--- src/rtl/toggle_seq.sv ---
// toggle_seq: alternates out_vec between vec_a and vec_b, one-shot or continuous.
// Optional inter-pulse gap phase with vec_gap under `TOGGLE_SEQ_GAP_EN.
module toggle_seq #(
  parameter int VEC_W = 5,
  parameter int CNT_W = 12,
  parameter int DLY_W = 4
) (
  input  logic             clk,
  input  logic             reset,
  input  logic             enable,
  input  logic             locked,
  input  logic             mode,
  input  logic [CNT_W-1:0] cnt_upto,
  input  logic [DLY_W-1:0] setup_cyc,
  input  logic [DLY_W-1:0] hold_cyc,
`ifdef TOGGLE_SEQ_GAP_EN
  input  logic [DLY_W-1:0] gap_cyc,
  input  logic [VEC_W-1:0] vec_gap,
`endif
  input  logic [VEC_W-1:0] vec_a,
  input  logic [VEC_W-1:0] vec_b,
  output logic [VEC_W-1:0] out_vec,
  output logic             done,
  output logic             busy,
  output logic [CNT_W-1:0] pulse_cnt,
`ifdef TOGGLE_SEQ_GAP_EN
  output logic [2:0]       state
`else
  output logic [1:0]       state
`endif
);

`ifdef TOGGLE_SEQ_GAP_EN
  typedef enum logic [2:0] {
    ST_IDLE   = 3'b000,
    ST_PH_A   = 3'b001,
    ST_PH_B   = 3'b010,
    ST_DONE   = 3'b011,
    ST_PH_GAP = 3'b100
  } state_t;
`else
  typedef enum logic [1:0] {
    ST_IDLE = 2'b00,
    ST_PH_A = 2'b01,
    ST_PH_B = 2'b10,
    ST_DONE = 2'b11
  } state_t;
`endif

  localparam logic [DLY_W-1:0] DLY_ONE = {{(DLY_W-1){1'b0}}, 1'b1};
  localparam logic [CNT_W-1:0] CNT_ONE = {{(CNT_W-1){1'b0}}, 1'b1};

  state_t           r_state;
  logic             r_sel;
  logic             r_done;
  logic             r_busy;
  logic [CNT_W-1:0] r_cnt;
  logic [DLY_W-1:0] r_dly;
  logic             r_mode_l;
  logic [CNT_W-1:0] r_cnt_l;
  logic [DLY_W-1:0] r_setup_l;
  logic [DLY_W-1:0] r_hold_l;

  state_t           w_nxt_state;
  logic             w_nxt_sel;
  logic             w_nxt_done;
  logic [CNT_W-1:0] w_nxt_cnt;
  logic [DLY_W-1:0] w_nxt_dly;
  logic             w_latch;
  logic             w_nxt_busy;
  logic [DLY_W-1:0] w_setup_len;
  logic [DLY_W-1:0] w_hold_len;

`ifdef TOGGLE_SEQ_GAP_EN
  logic             r_gap;
  logic [DLY_W-1:0] r_gap_l;
  logic             w_nxt_gap;
  logic [DLY_W-1:0] w_gap_len;
  assign w_gap_len = (gap_cyc == '0) ? DLY_ONE : gap_cyc;
`endif

  // Zero-length phases are stretched to one cycle at capture time.
  assign w_setup_len = (setup_cyc == '0) ? DLY_ONE : setup_cyc;
  assign w_hold_len  = (hold_cyc == '0) ? DLY_ONE : hold_cyc;

  always_comb begin
    w_nxt_state = r_state;
    w_nxt_sel   = r_sel;
    w_nxt_done  = r_done;
    w_nxt_cnt   = r_cnt;
    w_nxt_dly   = r_dly;
    w_latch     = 1'b0;
`ifdef TOGGLE_SEQ_GAP_EN
    w_nxt_gap   = r_gap;
`endif
    case (r_state)
      ST_IDLE: begin
        w_nxt_sel  = 1'b0;
        w_nxt_done = 1'b0;
        w_nxt_cnt  = '0;
        w_nxt_dly  = '0;
        if (enable && locked) begin
          w_latch = 1'b1;
          if (!mode && cnt_upto == '0) begin
            w_nxt_state = ST_DONE;
            w_nxt_done  = 1'b1;
          end else begin
            w_nxt_state = ST_PH_A;
          end
        end
      end
      ST_PH_A: begin
        if (!enable) begin
          w_nxt_state = ST_IDLE;
          w_nxt_sel   = 1'b0;
          w_nxt_done  = 1'b0;
          w_nxt_cnt   = '0;
          w_nxt_dly   = '0;
        end else if (r_dly == r_setup_l - DLY_ONE) begin
          w_nxt_state = ST_PH_B;
          w_nxt_sel   = 1'b1;
          w_nxt_cnt   = r_cnt + CNT_ONE;
          w_nxt_dly   = '0;
        end else begin
          w_nxt_dly = r_dly + DLY_ONE;
        end
      end
      ST_PH_B: begin
        if (!enable) begin
          w_nxt_state = ST_IDLE;
          w_nxt_sel   = 1'b0;
          w_nxt_done  = 1'b0;
          w_nxt_cnt   = '0;
          w_nxt_dly   = '0;
        end else if (r_dly == r_hold_l - DLY_ONE) begin
          w_nxt_sel = 1'b0;
          w_nxt_dly = '0;
          if (!r_mode_l && r_cnt == r_cnt_l) begin
            w_nxt_state = ST_DONE;
            w_nxt_done  = 1'b1;
          end else begin
`ifdef TOGGLE_SEQ_GAP_EN
            w_nxt_state = ST_PH_GAP;
            w_nxt_gap   = 1'b1;
`else
            w_nxt_state = ST_PH_A;
`endif
          end
        end else begin
          w_nxt_dly = r_dly + DLY_ONE;
        end
      end
`ifdef TOGGLE_SEQ_GAP_EN
      ST_PH_GAP: begin
        if (!enable) begin
          w_nxt_state = ST_IDLE;
          w_nxt_sel   = 1'b0;
          w_nxt_done  = 1'b0;
          w_nxt_cnt   = '0;
          w_nxt_dly   = '0;
          w_nxt_gap   = 1'b0;
        end else if (r_dly == r_gap_l - DLY_ONE) begin
          w_nxt_state = ST_PH_A;
          w_nxt_gap   = 1'b0;
          w_nxt_dly   = '0;
        end else begin
          w_nxt_dly = r_dly + DLY_ONE;
        end
      end
`endif
      ST_DONE: begin
        w_nxt_sel  = 1'b0;
        w_nxt_done = 1'b1;
        if (!enable) begin
          w_nxt_state = ST_IDLE;
          w_nxt_done  = 1'b0;
          w_nxt_cnt   = '0;
          w_nxt_dly   = '0;
        end
      end
      default: begin
        w_nxt_state = ST_IDLE;
        w_nxt_sel   = 1'b0;
        w_nxt_done  = 1'b0;
        w_nxt_cnt   = '0;
        w_nxt_dly   = '0;
`ifdef TOGGLE_SEQ_GAP_EN
        w_nxt_gap   = 1'b0;
`endif
      end
    endcase
  end

`ifdef TOGGLE_SEQ_GAP_EN
  assign w_nxt_busy = (w_nxt_state == ST_PH_A) ||
                      (w_nxt_state == ST_PH_B) ||
                      (w_nxt_state == ST_PH_GAP);
`else
  assign w_nxt_busy = (w_nxt_state == ST_PH_A) ||
                      (w_nxt_state == ST_PH_B);
`endif

  always_ff @(posedge clk or posedge reset) begin
    if (reset) begin
      r_state <= ST_IDLE;
      r_sel   <= 1'b0;
      r_done  <= 1'b0;
      r_busy  <= 1'b0;
      r_cnt   <= '0;
      r_dly   <= '0;
    end else begin
      r_state <= w_nxt_state;
      r_sel   <= w_nxt_sel;
      r_done  <= w_nxt_done;
      r_busy  <= w_nxt_busy;
      r_cnt   <= w_nxt_cnt;
      r_dly   <= w_nxt_dly;
    end
  end

  // Run parameters are frozen on the IDLE exit edge.
  always_ff @(posedge clk or posedge reset) begin
    if (reset) begin
      r_mode_l  <= 1'b0;
      r_cnt_l   <= '0;
      r_setup_l <= DLY_ONE;
      r_hold_l  <= DLY_ONE;
    end else if (w_latch) begin
      r_mode_l  <= mode;
      r_cnt_l   <= cnt_upto;
      r_setup_l <= w_setup_len;
      r_hold_l  <= w_hold_len;
    end
  end

`ifdef TOGGLE_SEQ_GAP_EN
  always_ff @(posedge clk or posedge reset) begin
    if (reset) begin
      r_gap   <= 1'b0;
      r_gap_l <= DLY_ONE;
    end else begin
      r_gap <= w_nxt_gap;
      if (w_latch) begin
        r_gap_l <= w_gap_len;
      end
    end
  end

  assign out_vec = r_gap ? vec_gap : (r_sel ? vec_b : vec_a);
`else
  assign out_vec = r_sel ? vec_b : vec_a;
`endif

  assign done      = r_done;
  assign busy      = r_busy;
  assign pulse_cnt = r_cnt;
  assign state     = r_state;

endmodule

--- config.mk ---
export PLATFORM = asap7
export DESIGN_NAME = toggle_seq
export DESIGN_NICKNAME = d
export VERILOG_FILES = /design/src/rtl/toggle_seq.sv
export SDC_FILE = /design/constraint.sdc
export NUM_CORES = 1
export LEC_CHECK = 0
export BUFFER_PORTS_ARGS = -buffer_cell BUFx3_ASAP7_75t_R
export CORE_MARGIN = 2
export CORE_UTILIZATION = 56
export CORNER = BC
export CTS_CLUSTER_DIAMETER = 50
export DETAILED_ROUTE_END_ITERATION = 8
export PLACE_DENSITY = 0.82
export SYNTH_ARGS = -nofsm -noshare
export SYNTH_HDL_FRONTEND = slang
export SYNTH_SLANG_ARGS = --single-unit
--- constraint.sdc ---
# times in ps, capacitances in fF
create_clock -name clk -period 278 [get_ports clk]
set_input_delay 13.9 -clock clk [delete_from_list [all_inputs] [get_ports clk]]
set_output_delay 13.9 -clock clk [all_outputs]
set_load 1 [all_outputs]
---- After elaboration in Yosys (flattened, before gate mapping) ----
Cells that the tools add are included.
storage, ports and cells
  input port bits ......................... 35
  word-level logic and storage cells ...... 80
  register bits after elaboration ......... 42
cells by class
  reduce and logical (&&, ||, !) cells .... 15
  mux-type cells .......................... 37
  equal/unequal tests ..................... 14
  $add $sub $neg .......................... 4
operators by type and width
  operator                 count
  $mux W12                 3
  $pmux W12 S3             1
  $mux W4                  7
  $mux W2                  8
  $pmux W4 S4              1
  $mux W1                  13
  $add A12 B1 Y12 const B  1
  $eq A12 B12 Y1           1
  $logic_not A12 Y1        1
  $ne A3 B3 Y1 const B     3
  $eq A4 B4 Y1             2
  $logic_not A4 Y1         2
  $pmux W2 S4              1
  $sub A4 B1 Y4 const B    2
  $eq A2 B2 Y1 const B     3
  $ne A2 B2 Y1 const B     3
  $mux W5                  1
  $add A4 B1 Y4 const B    1
  $eq A2 B1 Y1 const B     2
  $pmux W1 S4              1
  $reduce_and A2 Y1        2
  $reduce_or A2 Y1         2
  $logic_and A1 B1 Y1      3
  $pmux W1 S3              1
  other kinds (4)          5

---- Logic depth before layout (Yosys ltp) ----
Gate-level depths: netlist of the first run.
  depth in word-level cells ............... 8
  mapped depth ............................ 8
  gate-level depth less buffers ........... 7

---- Worst setup path before layout of the first run ----
OpenSTA, ideal clock, no wires.
  kind .................................... register to register
  start ................................... register r_dly[1]
  end ..................................... register r_cnt[9], in the netlist pulse_cnt[9]
  path buffers ............................ 1
  arrival ................................. 221.5 ps
  setup time .............................. 14.8 ps
  slack ................................... 41.7 ps
  stages on the path, launching flop included .. 9
  data required time ...................... 263.2 ps
  path through ............................ DFFASRHQNx1 -> XOR2x1 -> AND3x1 -> OA211x2 -> BUFx6f -> OAI21x1 -> OR4x2 -> OAI21x1 -> AND3x2
between the ends
  longest elaborated chain between the ends .. 3
RTL lines
  item                                line  source
  from (decl)                         58    logic [DLY_W-1:0] r_dly;
  from (signal assigned)              217   r_dly <= w_nxt_dly;
  $eq A4 B4 Y1                        119   end else if (r_dly == r_setup_l - DLY_ONE) begin
  $ne A3 B3 Y1 (no source line)       n/a
  $reduce_and A2 Y1 (no source line)  n/a
  to (signal assigned)                216   r_cnt <= w_nxt_cnt;
  to (decl)                           57    logic [CNT_W-1:0] r_cnt;
Every way passes these cells.
A chain may end at the register's enable or synchronous reset.

---- Worst setup path in the final report of the first run ----
  start ................................... register r_dly[2]
  end ..................................... register r_cnt[6], in the netlist pulse_cnt[6]
The elaborated chain is that of the path after synthesis.

==> key figures, run 1 <==
Synth
  – Top post-synthesis cells by count: DFFASRHQNx1 (42), INVx1 (27), NAND2x1 (24), OA21x2 (24)
  – Post-synth cell types: 34
  – Async SR Flop Fraction: 100.0%
  – Synth Warn #: 1
  – Seq/Total Area, Yosys: 43.75%
  – Synth Instances: 246
  – Cell with the most instances after synthesis: DFFASRHQNx1
  – Post-Syn Area: 36.39 um^2
  – Syn_area_per_cell: 0.1479 um^2
  – Cell taking the most area after synthesis: DFFASRHQNx1
  – Share of the synthesized area in the top cell type: 43.75%
  – Synth area leaders: DFFASRHQNx1 (44%), XOR2x2 (7.1%), OA21x2 (6.7%), NAND2x1 (5.8%), AND2x2 (3.8%)
  – Yosys reg bits: 42
  – Primary FF master, synth: DFFASRHQNx1

Global routing
  – M4 Use GR: 2.348%
  – Via count of the first global-routing pass: 2437
  – Grt M3 use: 12.53%
  – M2 Track Usage GR: 14.20%
  – First-pass GRT wire length: 1231 um
  – Total GRT Usage: 6.368%
  – Gr ovfl total: 0
  – Largest net degree at the start of global routing: 40
  – Busiest grt layer: M2

Pwr
  – Internal: 0.0003759 W
  – Clock Power Share: 20.4%
  – Seq pwr share: 43.6%
  – Pleak: 26.09 nW
  – Sw frac: 32.97%
  – Power density over the cells: 11710 mW/mm^2
  – Peak VDD IR: 3.194 mV
  – Switch Pwr: 0.0001849 W
  – Logic pwr share: 36.0%

Cells and area
  – Share of layout cells above drive strength 1: 46.23%
  – # diodes: 0
  – Nets: 420
  – Fillers: 297
  – Area growth from synthesis to layout: 31.57%

Timing
  – Final Hold Viols: 0
  – Fin. max-slew vios: 0
  – Hold_ws: 3.816 ps
  – Setup_tns: 0 ps
  – Unrepaired setup endpoints after global routing: no
  – Worst slew pin tran: 143.2 ps
  – Setup violations, final: 0
  – Final Cycle Share: 88.20%
  – Max Freq: 4078 MHz
  – Period minus WS final: 245.2 ps
  – Worst rel slew slack: 55.24%
  – Final clock skew: 4.165 ps

Clocking
  – Worst skew pair latency: 40 ps
  – CTS clock-pin slew for the worst setup and hold paths: 27 ps
  – Clk sinks: 42
  – H-tree levels: 2
  – CTS Root Cell: BUFx2
  – Maximum buffer depth of the clock tree: 2
  – CTS tree: built
  – Inserted Clock Buffers: 5

Routing
  – M3 wire len: 378 um
  – Via count: 2742
  – WL M4: 77 um
  – Detailed Route Iter0 Violations: 87
  – Wirelength per Cell: 1.731 um
  – ANT nets after route: 0
  – Pre-antenna DRT Iters: 4
  – Remaining DRCs: 0
  – Vias per cell: 6.190
  – M2 wire length: 284 um
  – DRT Wirelength: 767 um

Outcome
  – Status: finished, final reports clean

Critical path
  – CP Capture Type: flop
  – Slowest-stage cell, CP: DFFASRHQNx1
  – Startpoint Class: flop
  – Worst EP required: 306 ps
  – WS Path Type: reg2reg
  – Max incr delay on CP: 60 ps
  – Flop-to-flop setup slack: 33 ps
  – Worst Path Buf+Inv: 0
  – CP top delay family: XOR/XNOR gates
  – Worst EP arrival: 273 ps
  – CP Cell Sequence: XOR2x1, XNOR2x1, OA211x2, OAI21x1, NOR2x1, XNOR2x2, AND2x2
  – CP max FO: 10

Placed design
  – Detail Placement HPWL: 610.3 um
  – # port buffers: 55
  – Final GP Congestion: 0.6053

Worst hold path
  – Hold/Removal Path Class: in2async

Die
  – IO Count: 56
  – Initial Utilization: 58.16%
  – Die Area: 145.5 um^2
  – Row count: 29
  – Die Span Y: 12.06 um
  – Die W: 12.06 um
  – Core area: 62.58 um^2

Flow run
  – Maxcap violations: 0
state kept, by name, indices dropped and copies added (netlist names), 2 cells and up:
signal	count
pulse_cnt	12
r_cnt_l	12
r_dly	4
r_hold_l	4
r_setup_l	4
state	2
worst register-to-register path, stage delays in order (launching register included):
cell	delay (ps)
DFFASRHQNx1	60
XOR2x1	27
XNOR2x1	17
OA211x2	35
OAI21x1	32
NOR2x1	25
XNOR2x2	25
AND2x2	14
power by group through the flow:
stage,Sequential [W],Clock [W],Combinational (W)
floorplan,0.000243,0,0.000155
global placement,0.000249,0,0.000187
detailed placement,0.000250,0,0.000189
CTS,0.000244,0.000115,0.000201
global route,0.000247,0.000122,0.000210
finish,0.000244,0.000115,0.000202
final timing paths:
kind | from | endpoint | cells past startpoint
worst min register to register | r_hold_l[0] | r_hold_l[0] | 1
worst min-delay path | reset | r_setup_l[3] | 2
min in group clk | locked | r_cnt_l[10] | 3
worst max-delay path | r_dly[2] | pulse_cnt[6] | 7
max in group asynchronous | reset | r_sel | 3
worst max register to register | r_dly[2] | pulse_cnt[6] | 7
through the flow:
| step | setup slack [ps] | power, W | instances | utilization, % | area (um^2) |
|---|---|---|---|---|---|
| 3_5_place_dp | 36.26 | 0.0004386 | 396 | 70.88 | 44.35 |
| 6_report | 32.79 | 0.0005608 | 443 | 76.51 | 47.88 |
| 5_1_grt | 24.55 | 0.0005791 | 443 | 76.51 | 47.88 |
| 4_1_cts | 33.65 | 0.0005613 | 443 | 76.51 | 47.88 |
| 3_3_place_gp | 39.30 | 0.0004358 | 396 | 70.88 | 44.35 |
| 2_1_floorplan | 41.69 | 0.0003986 | 287 | - | 38.19 |
layer usage:
metal / up-vias / part of all wire, %
M2: 1513 / 37
M4: 26 / 10
M6: 0 / 0
M3: 157 / 49
M5: 0 / 3.4
M1: 1046 / -
M7: - / 0
kinds of logic after synthesis:
logic type / Yosys count / synth area share (%)
other: 1 / 0.1202
AOI/OAI and AO/OA: 56 / 16.71
DFF: 42 / 43.75
xor gates and xnor gates: 29 / 13.10
and+or+nand+nor: 84 / 21.51
buffers and inverters: 34 / 4.808
cell type report:
class	count	area, um^2	share of cell area, %
tie cells	42	1.837	3.837
well taps	58	1.691	3.532
clock inverters	1	0.07290	0.1523
multi-input cells	169	18.68	39.01
flip-flops and latches	42	15.92	33.25
inverters	28	1.239	2.588
repair buffers	97	7.902	16.50
clock buffers	6	0.5395	1.127
cell usage in the layout, fill, tap and decap left out, drive strengths merged:
master	instances
AND2	16
AND3	15
AO21	15
AO22	1
AO31	1
AO32	1
AOI21	2
AOI211	3
AOI22	1
BUF	103
DFFASRHQN	42
INV	29
NAND2	25
NAND3	1
NOR2	4
NOR3	1
OA21	24
OA211	4
OAI21	4
OR2	2
OR3	7
OR4	11
OR5	2
TIEHI	42
XNOR2	10
XOR2	19
timing repair:
| action | 4_1_cts | 5_1_grt |
|---|---|---|
| endpoints found under the hold margin | 23 | 0 |
| setup endpoints to repair | 0 | 0 |
| hold buffers | 40 | 0 |
| gates resized for setup | 0 | 0 |
| setup buffers | 0 | 0 |
Power figures use the tool's default switching activity.
==> inputs of run 2 (changes only) <==
- CORE_ASPECT_RATIO: not set -> 1.25
- MAX_ROUTING_LAYER: not set -> M5
- clock period: 278 -> 280 ps (I/O delays scaled with it)
==> key figures, run 2 (synthesis results as in run 1) <==
Outcome
  – Status: finished, final reports clean (unchanged)

Flow run
  – Maxcap violations: 0 (unchanged)

Critical path
  – Worst setup path start: r_dly[2] (unchanged)
  – CP Capture Type: flop (unchanged)
  – Critical Path Sink: pulse_cnt[6] (unchanged)
  – Worst R2R Path Depth: 7 (unchanged)
  – R2r startpoint: r_dly[2] (unchanged)
  – Slowest-stage cell, CP: DFFASRHQNx1 (unchanged)
  – Worst Path Buf+Inv: 0 (unchanged)
  – CP Cell Sequence: XOR2x1, XNOR2x1, OA211x2, OAI21x1, NOR2x1, XNOR2x2, AND2x2 (unchanged)
  – Critical path depth in cells: 7 (unchanged)
  – CP max FO: 10 (unchanged)
  – RR Endpoint: pulse_cnt[6] (unchanged)
  – Worst EP arrival: 276 ps (was 273 ps)
  – Max incr delay on CP: 60 ps (about the same)
  – Flop-to-flop setup slack: 31 ps (was 33 ps)
  – Worst EP required: 307 ps (was 306 ps)
  – WS Path Type: reg2reg (unchanged)
  – CP top delay family: XOR/XNOR gates (unchanged)
  – Startpoint Class: flop (unchanged)

Clocking
  – CTS tree: built (unchanged)
  – CTS clock-pin slew for the worst setup and hold paths: 27 ps (about the same)
  – Inserted Clock Buffers: 5 (unchanged)
  – CTS Root Cell: BUFx2 (unchanged)
  – Post-CTS setup buffers: 0 (unchanged)
  – Hold Buf Count CTS: 41 (was 40)
  – # resized after CTS: 0 (unchanged)
  – Maximum buffer depth of the clock tree: 2 (unchanged)
  – Worst skew pair latency: 40 ps (about the same)
  – H-tree levels: 2 (unchanged)
  – Clk sinks: 42 (unchanged)

Routing
  – Wirelength per Cell: 1.836 um (was 1.731 um)
  – Pre-antenna DRT Iters: 4 (unchanged)
  – Vias per cell: 6.157 (was 6.190)
  – Remaining DRCs: 0 (unchanged)
  – Via count: 2777 (was 2742)
  – DRT Wirelength: 828 um (was 767 um)
  – Detailed Route Iter0 Violations: 35 (was 87)
  – ANT nets after route: 0 (unchanged)

Cells and area
  – Commonest non-fill, non-tap cell in the layout: BUFx3 (unchanged)
  – Nets: 421 (was 420)
  – # diodes: 0 (unchanged)
  – Share of layout cells above drive strength 1: 46.51% (was 46.23%)
  – Most frequent cells in the layout: BUFx3 (57), BUFx2 (48), DFFASRHQNx1 (42), TIEHIx1 (42), INVx1 (27) (was BUFx3 (57), BUFx2 (45), DFFASRHQNx1 (42), TIEHIx1 (42), INVx1 (27))
  – Area growth from synthesis to layout: 32.17% (was 31.57%)

Die
  – IO Count: 56 (unchanged)
  – Die Area: 145.9 um^2 (was 145.5 um^2)
  – Die Span Y: 13.01 um (was 12.06 um)
  – Core area: 61.59 um^2 (was 62.58 um^2)
  – Die W: 11.21 um (was 12.06 um)
  – Initial Utilization: 59.09% (was 58.16%)
  – Row count: 32 (was 29)

Pwr
  – Logic pwr share: 36.7% (was 36.0%)
  – Seq pwr share: 43.9% (was 43.6%)
  – Switch Pwr: 0.0001849 W (about the same)
  – Total Power: 0.0005512 W (was 0.0005608 W)
  – Pleak: 26.06 nW (was 26.09 nW)
  – Peak VDD IR: 2.805 mV (was 3.194 mV)
  – Power density over the cells: 11460 mW/mm^2 (was 11710 mW/mm^2)
  – Internal: 0.0003664 W (was 0.0003759 W)
  – Sw frac: 33.53% (was 32.97%)
  – Clock Power Share: 19.4% (was 20.4%)

Global routing
  – Via count of the first global-routing pass: 2640 (was 2437)
  – Busiest grt layer: M3 (was M2)
  – First-pass GRT wire length: 1283 um (was 1231 um)
  – M2 Track Usage GR: 13.32% (was 14.20%)
  – Total GRT Usage: 9.113% (was 6.368%)
  – Gr ovfl total: 0 (unchanged)
  – M4 Use GR: 2.920% (was 2.348%)
  – Grt M3 use: 15.24% (was 12.53%)
  – Largest net degree at the start of global routing: 40 (unchanged)

Timing
  – Max Freq: 4021 MHz (was 4078 MHz)
  – Unrepaired setup endpoints after global routing: no (unchanged)
  – Worst slew pin tran: 99.73 ps (was 143.2 ps)
  – Final Hold Viols: 0 (unchanged)
  – Fin. max-slew vios: 0 (unchanged)
  – Setup violations, final: 0 (unchanged)
  – Worst rel slew slack: 68.84% (was 55.24%)
  – Final Cycle Share: 88.83% (was 88.20%)
  – Setup_tns: 0 ps (unchanged)
  – Final clock skew: 3.025 ps (was 4.165 ps)
  – Setup WS post-layout: 31.28 ps (was 32.79 ps)
  – Period minus WS final: 248.7 ps (was 245.2 ps)

Worst hold path
  – Hold/Removal Path Class: in2async (unchanged)

Placed design
  – # port buffers: 55 (unchanged)
  – Post-placement worst setup slack: 36.24 ps (was 36.26 ps)
  – Final GP Congestion: 0.6353 (was 0.6053)
  – Detail Placement HPWL: 613.1 um (was 610.3 um)
## run 2: power groups by stage
| stage | logic, W | clock network, W | registers, W |
|---|---|---|---|
| 6_report | 0.000202 | 0.000107 | 0.000242 |
| 5_1_grt | 0.000211 | 0.000114 | 0.000244 |
| 4_1_cts | 0.000201 | 0.000108 | 0.000242 |
| 3_5_place_dp | 0.000187 | 0 | 0.000248 |
| 3_3_place_gp | 0.000186 | 0 | 0.000248 |
| 2_1_floorplan | 0.000154 | 0 | 0.000242 |
## run 2: final cells by class
class                      instances  area, um^2
tie                               42       1.837
clock buffer                       7      0.5103
inverter                          28       1.239
clock inverter                     1     0.07290
multi-input combinational        169       18.68
tap                               64       1.866
timing repair buffer              98       7.975
fill                             312       13.49
sequential                        42       15.92
## run 2: worst min path at each step
stage / start / endpoint / slack (ps) / cells past startpoint
5_1_grt: reset / r_cnt_l[2] / 3 / 3
2_1_floorplan: mode / r_mode_l / 19 / 1
3_3_place_gp: cnt_upto[3] / r_cnt_l[3] / 30 / 2
3_5_place_dp: cnt_upto[6] / r_cnt_l[6] / 30 / 2
6_report: reset / r_cnt_l[2] / 3 / 3
4_1_cts: reset / r_cnt_l[2] / 2 / 3
## run 2: stage by stage
stage               cells  hold WS [ps]  util [%]  area (um^2)
floorplan             287         18.88         -        38.19
global placement      402         30.08     72.30        44.53
detailed placement    402         30.25     72.30        44.53
CTS                   451         1.692     78.10        48.10
global route          451         2.769     78.10        48.10
finish                451         2.816     78.10        48.10
## run 2: layer usage
metal	routed length, um	up-vias	part of all wire (%)
M1	-	1048	-
M2	273	1488	33
M3	423	202	51
M4	90	39	11
M5	41	0	5.0
M6	0	0	0
M7	0	-	0
## run 2: tightest hold or removal path, stage by stage
cell and delay (ps):
BUFx2 11, BUFx3 12, INVx1 35
==> inputs of run 3 (changes only) <==
--- a/config.mk
+++ b/config.mk
@@ -8,5 +8,7 @@
 export BUFFER_PORTS_ARGS = -buffer_cell BUFx3_ASAP7_75t_R
+export CELL_PAD_IN_SITES_DETAIL_PLACEMENT = 2
+export CELL_PAD_IN_SITES_GLOBAL_PLACEMENT = 2
 export CORE_ASPECT_RATIO = 1.25
 export CORE_MARGIN = 2
-export CORE_UTILIZATION = 56
+export CORE_UTILIZATION = 37
 export CORNER = BC
@@ -15,3 +17,4 @@
 export MAX_ROUTING_LAYER = M5
-export PLACE_DENSITY = 0.82
+export PLACE_DENSITY_LB_ADDON = 0.1
+export SLEW_MARGIN = 20
 export SYNTH_ARGS = -nofsm -noshare
--- a/constraint.sdc
+++ b/constraint.sdc
@@ -4,2 +4,2 @@
 set_output_delay 14 -clock clk [all_outputs]
-set_load 1 [all_outputs]
+set_load 2 [all_outputs]
==> key figures, run 3 (synthesis results as in run 1) <==
Outcome
  – Status: finished, final reports clean (unchanged)

Clocking
  – Inserted Clock Buffers: 5 (unchanged)
  – Worst skew pair latency: 43 ps (was 40 ps)
  – Clk sinks: 42 (unchanged)
  – CTS tree: built (unchanged)
  – H-tree levels: 2 (unchanged)
  – Maximum buffer depth of the clock tree: 2 (unchanged)
  – CTS Root Cell: BUFx4 (was BUFx2)
  – Post-CTS setup buffers: 0 (unchanged)
  – # resized after CTS: 0 (unchanged)
  – CTS clock-pin slew for the worst setup and hold paths: 18 ps (was 27 ps)

Critical path
  – CP Capture Type: flop (unchanged)
  – Max incr delay on CP: 61 ps (was 60 ps)
  – CP max FO: 10 (unchanged)
  – Worst EP required: 310 ps (was 307 ps)
  – R2r startpoint: r_dly[1] (was r_dly[2])
  – RR Endpoint: pulse_cnt[6] (unchanged)
  – CP Cell Sequence: XOR2x1, AND3x1, OA211x2, OAI21x1, NOR2x1, XNOR2x2, AND2x2 (was XOR2x1, XNOR2x1, OA211x2, OAI21x1, NOR2x1, XNOR2x2, AND2x2)
  – Slowest-stage cell, CP: DFFASRHQNx1 (unchanged)
  – Startpoint Class: flop (unchanged)
  – Worst R2R Path Depth: 7 (unchanged)
  – Worst Path Buf+Inv: 0 (unchanged)
  – Flop-to-flop setup slack: 33 ps (was 31 ps)
  – CP top delay family: flip-flops (was XOR/XNOR gates)
  – Worst EP arrival: 277 ps (was 276 ps)
  – WS Path Type: reg2reg (unchanged)

Routing
  – Vias per cell: 5.726 (was 6.157)
  – Wirelength per Cell: 2.064 um (was 1.836 um)
  – Via count: 2674 (was 2777)
  – Pre-antenna DRT Iters: 3 (was 4)
  – Remaining DRCs: 0 (unchanged)
  – ANT nets after route: 0 (unchanged)
  – DRT Wirelength: 964 um (was 828 um)
  – Detailed Route Iter0 Violations: 44 (was 35)

Timing
  – Setup_tns: 0 ps (unchanged)
  – Setup WS post-layout: 32.87 ps (was 31.28 ps)
  – Max Freq: 4046 MHz (was 4021 MHz)
  – Period minus WS final: 247.1 ps (was 248.7 ps)
  – Final Cycle Share: 88.26% (was 88.83%)
  – Worst rel slew slack: 69.60% (was 68.84%)
  – Final clock skew: 2.305 ps (was 3.025 ps)
  – Setup violations, final: 0 (unchanged)
  – Fin. max-slew vios: 0 (unchanged)
  – Unrepaired setup endpoints after global routing: no (unchanged)
  – Final Hold Viols: 0 (unchanged)
  – Worst slew pin tran: 97.29 ps (was 99.73 ps)

Global routing
  – First-pass GRT wire length: 1521 um (was 1283 um)
  – Largest net degree at the start of global routing: 40 (unchanged)
  – Gr ovfl total: 0 (unchanged)
  – Total GRT Usage: 8.116% (was 9.113%)
  – Via count of the first global-routing pass: 2891 (was 2640)

Flow run
  – Maxcap violations: 0 (unchanged)

Pwr
  – Pleak: 26.51 nW (was 26.06 nW)
  – Total Power: 0.0006130 W (was 0.0005512 W)
  – Power density over the cells: 12520 mW/mm^2 (was 11460 mW/mm^2)
  – Peak VDD IR: 3.116 mV (was 2.805 mV)

Cells and area
  – Fillers: 668 (was 312)
  – Commonest non-fill, non-tap cell in the layout: BUFx3 (unchanged)
  – Share of layout cells above drive strength 1: 46.51% (unchanged)
  – FF+latch area: 15.92 um^2 (unchanged)
  – Finished Layout Cells: 467 (was 451)
  – Area of the multi-input gates: 18.68 um^2 (unchanged)
  – Nets: 421 (unchanged)
  – # diodes: 0 (unchanged)
  – Area growth from synthesis to layout: 34.57% (was 32.17%)
  – Most frequent cells in the layout: BUFx3 (57), DFFASRHQNx1 (42), TIEHIx1 (42), BUFx2 (42), INVx1 (27) (was BUFx3 (57), BUFx2 (48), DFFASRHQNx1 (42), TIEHIx1 (42), INVx1 (27))
  – Post-layout util: 51.52% (was 78.10%)

Die
  – Core area: 95.06 um^2 (was 61.59 um^2)
  – Initial Utilization: 38.28% (was 59.09%)
  – IO Count: 56 (unchanged)
  – Die Span Y: 15.09 um (was 13.01 um)
  – Die Area: 194.2 um^2 (was 145.9 um^2)
  – Row count: 40 (was 32)
  – Die W: 12.87 um (was 11.21 um)

Placed design
  – Detail Placement HPWL: 704.5 um (was 613.1 um)
  – # port buffers: 55 (unchanged)
  – Final GP Congestion: 0.5824 (was 0.6353)
  – Post-placement worst setup slack: 32.90 ps (was 36.24 ps)
  – Number of placed instances, taps included: 418 (was 402)

Worst hold path
  – Hold/Removal Path Class: in2async (unchanged)
==> run 3: tightest hold or removal path, delay by kind of cell <==
family                 cells  cell delay (ps)
buffers and inverters      3               55
==> run 3: repair_timing <==
action,4_1_cts,5_1_grt
setup endpoints to repair,0,0
hold buffers,41,0
endpoints found under the hold margin,34,0
==> run 3: through the flow <==
step	cell area, um^2	hold slack, ps
4_1_cts	48.97	0.8308
3_5_place_dp	44.99	30.36
6_report	48.97	0.4918
5_1_grt	48.97	2.507
2_1_floorplan	38.19	18.88
3_3_place_gp	44.99	30.23
==> run 3: final cells by class <==
| class | count | share of cell area [%] |
|---|---|---|
| clock buffer | 8 | 2.024 |
| inverter | 28 | 2.531 |
| multi-input combinational | 169 | 38.14 |
| sequential | 42 | 32.51 |
| tap | 80 | 4.763 |
| tie | 42 | 3.751 |
| timing repair buffer | 98 | 16.28 |
==> run 3: report_power, final <==
part	internal (W)	leakage (nW)	switching [W]
Combinational	0.000122	21.0	0.0000842
Sequential	0.000210	4.73	0.0000342
Clock	0.0000874	0.805	0.0000754
Total	0.000419	26.5	0.000194
==> run 3: how the worst max path moves through the flow <==
stage              endpoint  slack [ps]  cells after the start     start
6_report       pulse_cnt[6]          33                      7  r_dly[1]
3_5_place_dp   pulse_cnt[6]          33                      7  r_dly[2]
2_1_floorplan  pulse_cnt[9]          44                      8  r_dly[1]
3_3_place_gp   pulse_cnt[6]          38                      7  r_dly[2]
4_1_cts        pulse_cnt[6]          33                      7  r_dly[2]
5_1_grt        pulse_cnt[9]          23                      7  r_dly[0]
==> run 3: per-layer routing <==
layer	routed length [um]	track usage, %	part of all wire (%)
M2	317	10.86	33
M3	534	14.42	55
M4	58	2.261	6.0
M5	54	2.467	5.6
M6	0	-	0
M7	0	-	0
